<file path="config.mk">
export PLATFORM = asap7
export DESIGN_NAME = fifo_block_reader
export DESIGN_NICKNAME = d
export VERILOG_FILES = /design/src/rtl/aes_pkg.sv /design/src/rtl/flex_full_counter.sv /design/src/rtl/fifo_block_reader.sv
export SDC_FILE = /design/constraint.sdc
export NUM_CORES = 1
export LEC_CHECK = 0
export ABC_AREA = 1
export BUFFER_PORTS_ARGS = -buffer_cell BUFx4_ASAP7_75t_R
export CAP_MARGIN = 30
export CORE_ASPECT_RATIO = 1.4
export CORE_MARGIN = 3
export CORE_UTILIZATION = 45
export CORNER = BC
export CTS_CLUSTER_DIAMETER = 25
export DETAILED_ROUTE_END_ITERATION = 7
export PLACE_DENSITY = 0.66
export SLEW_MARGIN = 30
export SYNTH_ARGS = -nofsm -noshare
export SYNTH_HDL_FRONTEND = slang
export SYNTH_SLANG_ARGS = --single-unit
</file>
<file path="constraint.sdc">
# times in ps, capacitances in fF
create_clock -name clk -period 165 [get_ports clk]
set_input_delay 16.5 -clock clk [delete_from_list [all_inputs] [get_ports clk]]
set_output_delay 16.5 -clock clk [all_outputs]
set_load 5 [all_outputs]
</file>
<file path="src/rtl/aes_pkg.sv">
// Shared types for the AES datapath front end: block geometry, reader FSM states, block word.
package aes_pkg;
  localparam int AES_BLOCK_BYTES = 16;

  typedef enum logic {FILL, HOLD} rd_state_t;

  typedef logic [127:0] aes_block_t;
endpackage

</file>
<file path="src/rtl/flex_full_counter.sv">
// Purpose: slot counter that counts on count_enable and wraps to 0 after rollover_val; clear wins.
// Latency: count_out updates on the edge after the enable; rollover_flag is registered alongside.
// Backpressure: none, the caller gates count_enable.
module flex_full_counter #(
  parameter int NUM_CNT_BITS = 4
) (
  input  logic                    clk,
  input  logic                    n_rst,
  input  logic                    clear,
  input  logic                    count_enable,
  input  logic [NUM_CNT_BITS-1:0] rollover_val,
  output logic [NUM_CNT_BITS-1:0] count_out,
  output logic                    rollover_flag
);
  logic [NUM_CNT_BITS-1:0] count_n;

  always_comb begin
    count_n = count_out;
    if (clear) begin
      count_n = '0;
    end else if (count_enable) begin
      count_n = (count_out == rollover_val) ? '0 : count_out + NUM_CNT_BITS'(1);
    end
  end

  always_ff @(posedge clk or negedge n_rst) begin
    if (!n_rst) begin
      count_out     <= '0;
      rollover_flag <= 1'b0;
    end else begin
      count_out     <= count_n;
      rollover_flag <= (count_n == rollover_val);
    end
  end
endmodule

</file>
<file path="src/rtl/fifo_block_reader.sv">
// Purpose: pops FIFO bytes into 128-bit AES blocks; `FIFO_BLOCK_PAD_EN adds PKCS#7 flush padding.
// Latency: block_valid rises the cycle after the 16th pop (or after the pad cycle on a flush).
// Backpressure: holds the block and stops popping until block_valid && block_ready.
module fifo_block_reader
  import aes_pkg::*;
#(
  parameter int NUMBITS     = 8,
  parameter int BLOCK_BYTES = AES_BLOCK_BYTES,
  parameter int IDXCNT      = 4
) (
  input  logic                           clk,
  input  logic                           n_rst,
  input  logic                           fifo_empty,
  input  logic [NUMBITS-1:0]             fifo_r_data,
  output logic                           fifo_r_enable,
  input  logic                           flush,
  output logic [NUMBITS*BLOCK_BYTES-1:0] block_data,
  output logic                           block_valid,
  input  logic                           block_ready,
  output logic                           block_last,
  output logic                           busy
);
  localparam int BW = NUMBITS * BLOCK_BYTES;
  localparam logic [IDXCNT-1:0] LAST_IDX = IDXCNT'(BLOCK_BYTES - 1);

  rd_state_t         state, state_n;
  logic [IDXCNT-1:0] idx;
  logic [BW-1:0]     block_q, block_n;
  logic              last_q, last_n;
  logic              pop, pad, flush_pend;
  logic [NUMBITS-1:0] pad_val;
  logic              unused_rollover;

  function automatic int slot_msb(input int slot);
    return BW - 1 - NUMBITS * slot;
  endfunction

  // Gating with n_rst keeps the FIFO from losing bytes while the reader is held in reset.
  assign pop     = n_rst && (state == FILL) && !fifo_empty;
  assign pad_val = NUMBITS'(BLOCK_BYTES - int'(idx));

`ifdef FIFO_BLOCK_PAD_EN
  assign pad = (state == FILL) && flush_pend && fifo_empty;

  // A flush landing on the pad cycle is merged into the block being closed.
  always_ff @(posedge clk or negedge n_rst) begin
    if (!n_rst) flush_pend <= 1'b0;
    else        flush_pend <= pad ? 1'b0 : (flush_pend | flush);
  end
`else
  logic unused_flush;
  assign unused_flush = flush;
  assign pad          = 1'b0;
  assign flush_pend   = 1'b0;
`endif

  flex_full_counter #(.NUM_CNT_BITS(IDXCNT)) u_slot_cnt (
    .clk          (clk),
    .n_rst        (n_rst),
    .clear        (pad),
    .count_enable (pop),
    .rollover_val (LAST_IDX),
    .count_out    (idx),
    .rollover_flag(unused_rollover)
  );

  always_comb begin
    state_n = state;
    block_n = block_q;
    last_n  = last_q;
    case (state)
      FILL: begin
        if (pop) begin
          block_n[slot_msb(int'(idx)) -: NUMBITS] = fifo_r_data;
          if (idx == LAST_IDX) state_n = HOLD;
        end else if (pad) begin
          for (int i = 0; i < BLOCK_BYTES; i++) begin
            if (i >= int'(idx)) block_n[slot_msb(i) -: NUMBITS] = pad_val;
          end
          state_n = HOLD;
          last_n  = 1'b1;
        end
      end
      HOLD: begin
        if (block_ready) begin
          state_n = FILL;
          last_n  = 1'b0;
        end
      end
      default: state_n = FILL;
    endcase
  end

  always_ff @(posedge clk or negedge n_rst) begin
    if (!n_rst) begin
      state   <= FILL;
      block_q <= '0;
      last_q  <= 1'b0;
    end else begin
      state   <= state_n;
      block_q <= block_n;
      last_q  <= last_n;
    end
  end

  assign fifo_r_enable = pop;
  assign block_data    = block_q;
  assign block_valid   = (state == HOLD);
  assign block_last    = last_q;
  assign busy          = (idx != '0) || block_valid || flush_pend;
endmodule
</file>
==> results of run 1 <==
-- routing by layer --
metal	vias to the layer above	part of all wire [%]	global-route usage (%)
M1	2914	-	-
M2	4511	35	15.03
M3	408	51	15.95
M4	93	11	3.705
M5	0	2.8	1.817
M6	0	0	0
M7	-	0	0
-- kinds of logic (layout without fill, tap and decap cells) --
| kind of cell | count (synthesis) | count (layout) | share of synthesized area [%] |
|---|---|---|---|
| simple gates | 286 | 287 | 31.08 |
| xor+xnor | 2 | 2 | 0.2770 |
| flops | 133 | 133 | 43.54 |
| other cells | 2 | 134 | 0.07554 |
| compound gates | 132 | 132 | 13.23 |
| buf+inv | 204 | 448 | 11.80 |
-- worst reg2reg max path, stage by stage (launching register included) --
cell,delay [ps]
DFFASRHQNx1,43
BUFx3,18
NAND2x2,10
NOR2x2,11
BUFx6f,18
NAND2x2,13
BUFx6f,19
BUFx12f,25
OAI21x1,12
NAND2x2,8
-- power by group through the flow --
stage               registers [mW]  clock network [mW]  logic (mW)
floorplan                     2.03                   0        3.18
global placement              2.07                   0        4.61
detailed placement            2.07                   0        4.63
CTS                           2.03                1.31        4.92
global route                  2.06                1.35        5.10
finish                        2.03                1.30        4.88
-- sequential cells by signal, indices dropped and copies added, names as in the netlist --
register,count
block_data,128
block_valid,1
u_slot_cnt.count_out,4
-- worst min path at each step --
| stage | start | end | slack (ps) |
|---|---|---|---|
| 2_1_floorplan | n_rst | block_data[0] | -0.4 |
| 3_3_place_gp | block_data[98] | block_data[98] | 38 |
| 3_5_place_dp | block_data[1] | block_data[1] | 38 |
| 4_1_cts | fifo_empty | block_data[2] | 0.6 |
| 5_1_grt | fifo_r_data[4] | block_data[68] | 3 |
| 6_report | fifo_r_data[4] | block_data[68] | 6 |
-- timing repair --
item / CTS / global route
setup buffers: 20 / 8
resized for setup: 94 / 27
hold buffers: 14 / 0
hold endpoints to repair: 98 / 0
setup endpoints to repair: 130 / 140
pin swaps: 88 / 42
cloned: 13 / 2
-- synthesized netlist by cell type --
| cell | count | area (um2) |
|---|---|---|
| AOI21x1 | 8 | 0.9331 |
| INVx3 | 3 | 0.2187 |
| BUFx3 | 14 | 1.225 |
| BUFx12f | 6 | 1.575 |
| INVx1 | 131 | 5.730 |
| NOR2x1 | 20 | 1.750 |
| BUFx4f | 8 | 0.9331 |
| BUFx5 | 1 | 0.1166 |
| NAND2x1 | 121 | 10.59 |
| NAND3x2 | 11 | 3.208 |
| TIELOx1 | 1 | 0.04374 |
| INVx2 | 2 | 0.1166 |
| AND3x1 | 6 | 0.5249 |
| NOR3x1 | 10 | 1.604 |
| XOR2x2 | 2 | 0.3208 |
| BUFx2 | 25 | 1.823 |
| OR5x1 | 1 | 0.1166 |
| NOR2x2 | 3 | 0.4374 |
| AND2x2 | 2 | 0.1750 |
| OA21x2 | 1 | 0.1021 |
| NAND2x2 | 20 | 2.916 |
| OR2x2 | 1 | 0.08748 |
| INVx4 | 2 | 0.1750 |
| DFFASRHQNx1 | 133 | 50.42 |
| BUFx6f | 12 | 1.750 |
| NAND3x1 | 91 | 14.59 |
| AO21x1 | 2 | 0.1750 |
| OAI21x1 | 121 | 14.11 |
| TIEHIx1 | 1 | 0.04374 |
-- metrics by stage --
stage	instance area, um2	worst slack (ps)	total power, mW	hold WS, ps	util (%)
after floorplan	121.8	-16.45	5.215	-0.4035	-
after global placement	142.6	-6.663	6.673	38.09	56.71
after detailed placement	142.9	-8.348	6.701	38.43	56.83
after CTS	157.0	-48.46	8.260	0.6000	62.42
after global routing	158.3	-47.25	8.511	3.163	62.92
final	158.3	-38.53	8.208	6.299	62.92
-- area by class of cell --
class / instances / area, um2
Fill cell: 1293 / 93.25
Multi-Input combinational cell: 421 / 53.29
Sequential cell: 133 / 50.42
Timing Repair Buffer: 278 / 33.20
Inverter: 138 / 6.313
Tie cell: 134 / 5.861
Clock buffer: 22 / 4.316
Tap cell: 138 / 4.024
Clock inverter: 10 / 0.8311
==> key figures, run 1 <==
Run status
  – Outcome: complete, but fails checks
  – Failing checks: setup timing

Floorplanning
  – # IOs: 145
  – Core footprint: 251.5 um2
  – Starting density of the core: 46.05%
  – Die area: 488.6 um2
  – Die width: 19.56 um
  – FP Rows: 69
  – DIE HEIGHT: 24.98 um

Setup path
  – CP Buf/Inv Count: 4
  – R2R Path Start: block_valid
  – CP peak stage delay: 43 ps
  – Slowest cell on the critical path: DFFASRHQNx1
  – Worst path most repeated cell: BUFx6f
  – Crit path cell chain: BUFx3 > INVx3 > BUFx6f > OR5x1 > BUFx6f
  – Kind of end point of the critical path: output pin
  – Startpoint type of the worst setup path: flip-flop
  – R2r setup slk: -26 ps
  – Crit Reg-Reg Endpoint: block_data[38]
  – FF-to-FF path depth: 9
  – CP Depth: 5
  – CP startpoint: u_slot_cnt.count_out[0]
  – Crit path capture: busy
  – Crit-path max FO: 2
  – Arrival time at the worst endpoint: 187 ps
  – Delay-heaviest family, CP: buffers and inverters
  – Critical Path RT: 149 ps
  – WS Path Type: flip-flop to output pin

Clock network
  – Clock transition at path regs: 13 ps
  – CTS tree: done
  – Root buffer cell: BUFx4
  – TritonCTS buffer count: 17
  – Clk Latency, worst-skew pair: 62 ps
  – CTS Sinks: 133
  – H-tree depth: 4
  – Clk buf depth: 2

GRT
  – First-pass GRT wire length: 4514 um
  – Total GRT Usage: 7.530%
  – Grt total ovfl: 0
  – Largest net degree at the start of global routing: 74
  – Vias in the first global route: 7330

Detailed routing
  – DRT Wirelength: 3000 um
  – Final ANT Viol Nets: 0
  – Via density: 6.221
  – M3 wire len: 1538 um
  – Per-cell routed wire length: 2.355 um
  – DR vias: 7926
  – Routed length on M2: 1040 um
  – Initial drt markers: 122
  – TritonRoute pass-1 iters: 4
  – M4 wire len: 335 um
  – DR DRC count: 0

Yosys
  – Cells after synthesis: 759
  – Synth Register Bits: 133
  – Register area share after synthesis: 43.54%
  – Syn Std Cell Area: 115.8 um2
  – Yosys warnings: 1
  – Post-synth cell types: 29
  – Synthesized area per cell: 0.1526 um2

Power and ir drop
  – VDD IR max: 0.01123 V
  – P_sw: 3.678 mW
  – Sw Share: 44.81%
  – Clock share of power: 15.8%
  – Sequential power share: 24.8%
  – Internal power: 4.529 mW
  – Pwr dens: 51860 mW/mm2
  – Gate power share: 59.4%
  – Static Leak: 91.41 nW

Timing
  – Final setup viols: 126
  – Final Hold Violating Endpoints: 0
  – Clk_skew: 2.966 ps
  – Fmax: 4913 MHz
  – Setup TNS: -1973 ps
  – Unrepaired setup endpoints after global routing: true
  – Fin. max-slew vios: 0
  – Fin worst setup slack: -38.53 ps
  – Slew HR: 65.66%
  – Tcrit/Tclk final: 123.4%
  – Actual slew at the worst max-slew pin: 109.9 ps
  – Min cycle time layout: 203.5 ps

Hold path
  – WHS Path Cells: 4
  – Worst hold path type: input pin to flip-flop

Place
  – IO Port Bufs: 142
  – Placer congestion estimate: 0.5512
  – DP HPWL: 2100 um
  – # placed instances: 1190

Final layout
  – Commonest non-fill, non-tap cell in the layout: BUFx4
  – Share of cells above drive strength 1: 33.54%
  – Commonest cells after routing, fill and taps aside: BUFx4 (140), DFFASRHQNx1 (133), TIEHIx1 (133)
  – Antenna diodes: 0
  – Final nets: 1136
  – Non-filler cells, final: 1274
  – Area Growth Syn to Fin: 36.65%

Run
  – Max cap viols: 0
Power figures use the tool's default switching activity.
==> run 2, diff against run 1 <==
--- a/config.mk
+++ b/config.mk
@@ -6,7 +6,7 @@
 export NUM_CORES = 1
 export LEC_CHECK = 0
 export ABC_AREA = 1
-export BUFFER_PORTS_ARGS = -buffer_cell BUFx4_ASAP7_75t_R
+export BUFFER_PORTS_ARGS = -buffer_cell BUFx3_ASAP7_75t_R
 export CAP_MARGIN = 30
 export CORE_ASPECT_RATIO = 1.4
 export CORE_MARGIN = 3
==> key figures, run 2 (synthesized netlist as in run 1, its figures left out) <==
Setup path
  – CP startpoint: u_slot_cnt.count_out[2]
  – Arrival time at the worst endpoint: 184 ps
  – Crit-path max FO: 2
  – Slowest cell on the critical path: DFFASRHQNx1
  – CP Depth: 4
  – WS Path Type: flip-flop to output pin
  – CP peak stage delay: 45 ps
  – R2R Path Start: block_valid
  – Crit Reg-Reg Endpoint: block_data[31]
  – Crit path capture: busy
  – R2r setup slk: -26 ps
  – Kind of end point of the critical path: output pin
  – Critical Path RT: 149 ps
  – FF-to-FF path depth: 8
  – CP Buf/Inv Count: 3
  – Crit path cell chain: BUFx6f > INVx6 > OR5x1 > BUFx3
  – Delay-heaviest family, CP: flip-flops
  – Startpoint type of the worst setup path: flip-flop

Detailed routing
  – DRT Wirelength: 2937 um
  – M4 wire len: 339 um
  – Initial drt markers: 141
  – Per-cell routed wire length: 2.309 um
  – M3 wire len: 1483 um
  – Routed length on M2: 1025 um
  – DR vias: 7818
  – TritonRoute pass-1 iters: 4
  – Via density: 6.146
  – Final ANT Viol Nets: 0
  – DR DRC count: 0

Place
  – # placed instances: 1182
  – DP Worst Slack: -3.226 ps
  – Placer congestion estimate: 0.5525
  – DP HPWL: 2076 um
  – IO Port Bufs: 142
  – DP Area: 140.1 um2

Final layout
  – Final nets: 1134
  – Post-route cell area: 153.4 um2
  – Area Growth Syn to Fin: 32.48%
  – Max reg flops: 128
  – Share of cells above drive strength 1: 32.36%
  – Commonest non-fill, non-tap cell in the layout: BUFx3
  – Fin util: 61.00%
  – Non-filler cells, final: 1272
  – Commonest cells after routing, fill and taps aside: BUFx3 (191), DFFASRHQNx1 (133), TIEHIx1 (133)
  – Antenna diodes: 0

Clock network
  – CTS Sinks: 133
  – TritonCTS buffer count: 17
  – Clk Latency, worst-skew pair: 62 ps
  – Root buffer cell: BUFx4
  – Clk buf depth: 2
  – Clock transition at path regs: 12 ps
  – CTS tree: done
  – H-tree depth: 4

Timing
  – Final setup viols: 132
  – Min cycle time layout: 200.7 ps
  – Unrepaired setup endpoints after global routing: true
  – Actual slew at the worst max-slew pin: 132.4 ps
  – Final hold slack: 2.560 ps
  – Tcrit/Tclk final: 121.6%
  – Clk_skew: 2.779 ps
  – Fin worst setup slack: -35.70 ps
  – Final Hold Violating Endpoints: 0
  – Fmax: 4983 MHz
  – Fin. max-slew vios: 0
  – Setup TNS: -1956 ps
  – Slew HR: 58.64%

GRT
  – Largest net degree at the start of global routing: 74
  – First-pass GRT wire length: 4381 um
  – Total GRT Usage: 7.303%
  – Grt total ovfl: 0
  – Vias in the first global route: 7216

Floorplanning
  – FP Rows: 69
  – Starting density of the core: 46.05%
  – # IOs: 145
  – DIE HEIGHT: 24.98 um
  – Core footprint: 251.5 um2
  – Die area: 488.6 um2
  – Die width: 19.56 um

Power and ir drop
  – Pwr Total: 8.115 mW
  – Static Leak: 86.22 nW
  – VDD IR max: 0.01161 V
  – Pwr dens: 52890 mW/mm2

Hold path
  – Worst hold path type: input pin to flip-flop

Run status
  – Outcome: complete, but fails checks
  – Failing checks: setup timing

Run
  – Max cap viols: 0
run 2: changes by cell type in the layout (fill, tap and decap cells not counted), sizes merged:
cell	change
INV	-5
BUF	+4
NAND2	-1
run 2: how the worst min path moves through the flow:
stage	startpoint	end	cells after the start
after global placement	block_ready	block_valid	3
after floorplan	n_rst	block_data[0]	0
after CTS	fifo_r_data[4]	block_data[68]	4
after global routing	fifo_r_data[0]	block_data[64]	4
final	fifo_r_data[0]	block_data[64]	4
after detailed placement	block_ready	block_valid	3
run 2: metal layers:
| metal | track usage, % | share of wire [%] | vias to the layer above |
|---|---|---|---|
| M7 | 0 | 0 | - |
| M1 | - | - | 2912 |
| M3 | 15.28 | 50 | 405 |
| M2 | 14.68 | 35 | 4408 |
| M6 | 0 | 0 | 0 |
| M4 | 3.777 | 12 | 93 |
| M5 | 1.744 | 3.0 | 0 |
run 2: where the power goes:
| part | internal [mW] | switching (mW) | total, mW |
|---|---|---|---|
| Clock | 0.866 | 0.501 | 1.37 |
| Combinational | 1.76 | 2.96 | 4.72 |
| Sequential | 1.84 | 0.184 | 2.03 |
run 2: area by class of cell:
cell class / instances / area (um2)
Clock buffer: 27 / 5.103
Clock inverter: 5 / 0.3791
Fill cell: 1350 / 98.08
Inverter: 138 / 6.357
Multi-Input combinational cell: 420 / 52.39
Sequential cell: 133 / 50.42
Tap cell: 138 / 4.024
Tie cell: 134 / 5.861
Timing Repair Buffer: 277 / 28.90
run 2: what timing repair did:
item                                    in CTS  in global routing
resized for setup                           70                 12
endpoints found under the setup margin      92                133
cloned                                      13                  2
endpoints found under the hold margin      113                  2
setup buffers                               20                  8
hold buffers                                16                  2
pin swaps                                   21                 20
run 2: worst min-delay path: cells and delay by family:
kind / cells / cell delay, ps
AND/OR/NAND/NOR: 2 / 21
buffers and inverters: 2 / 38
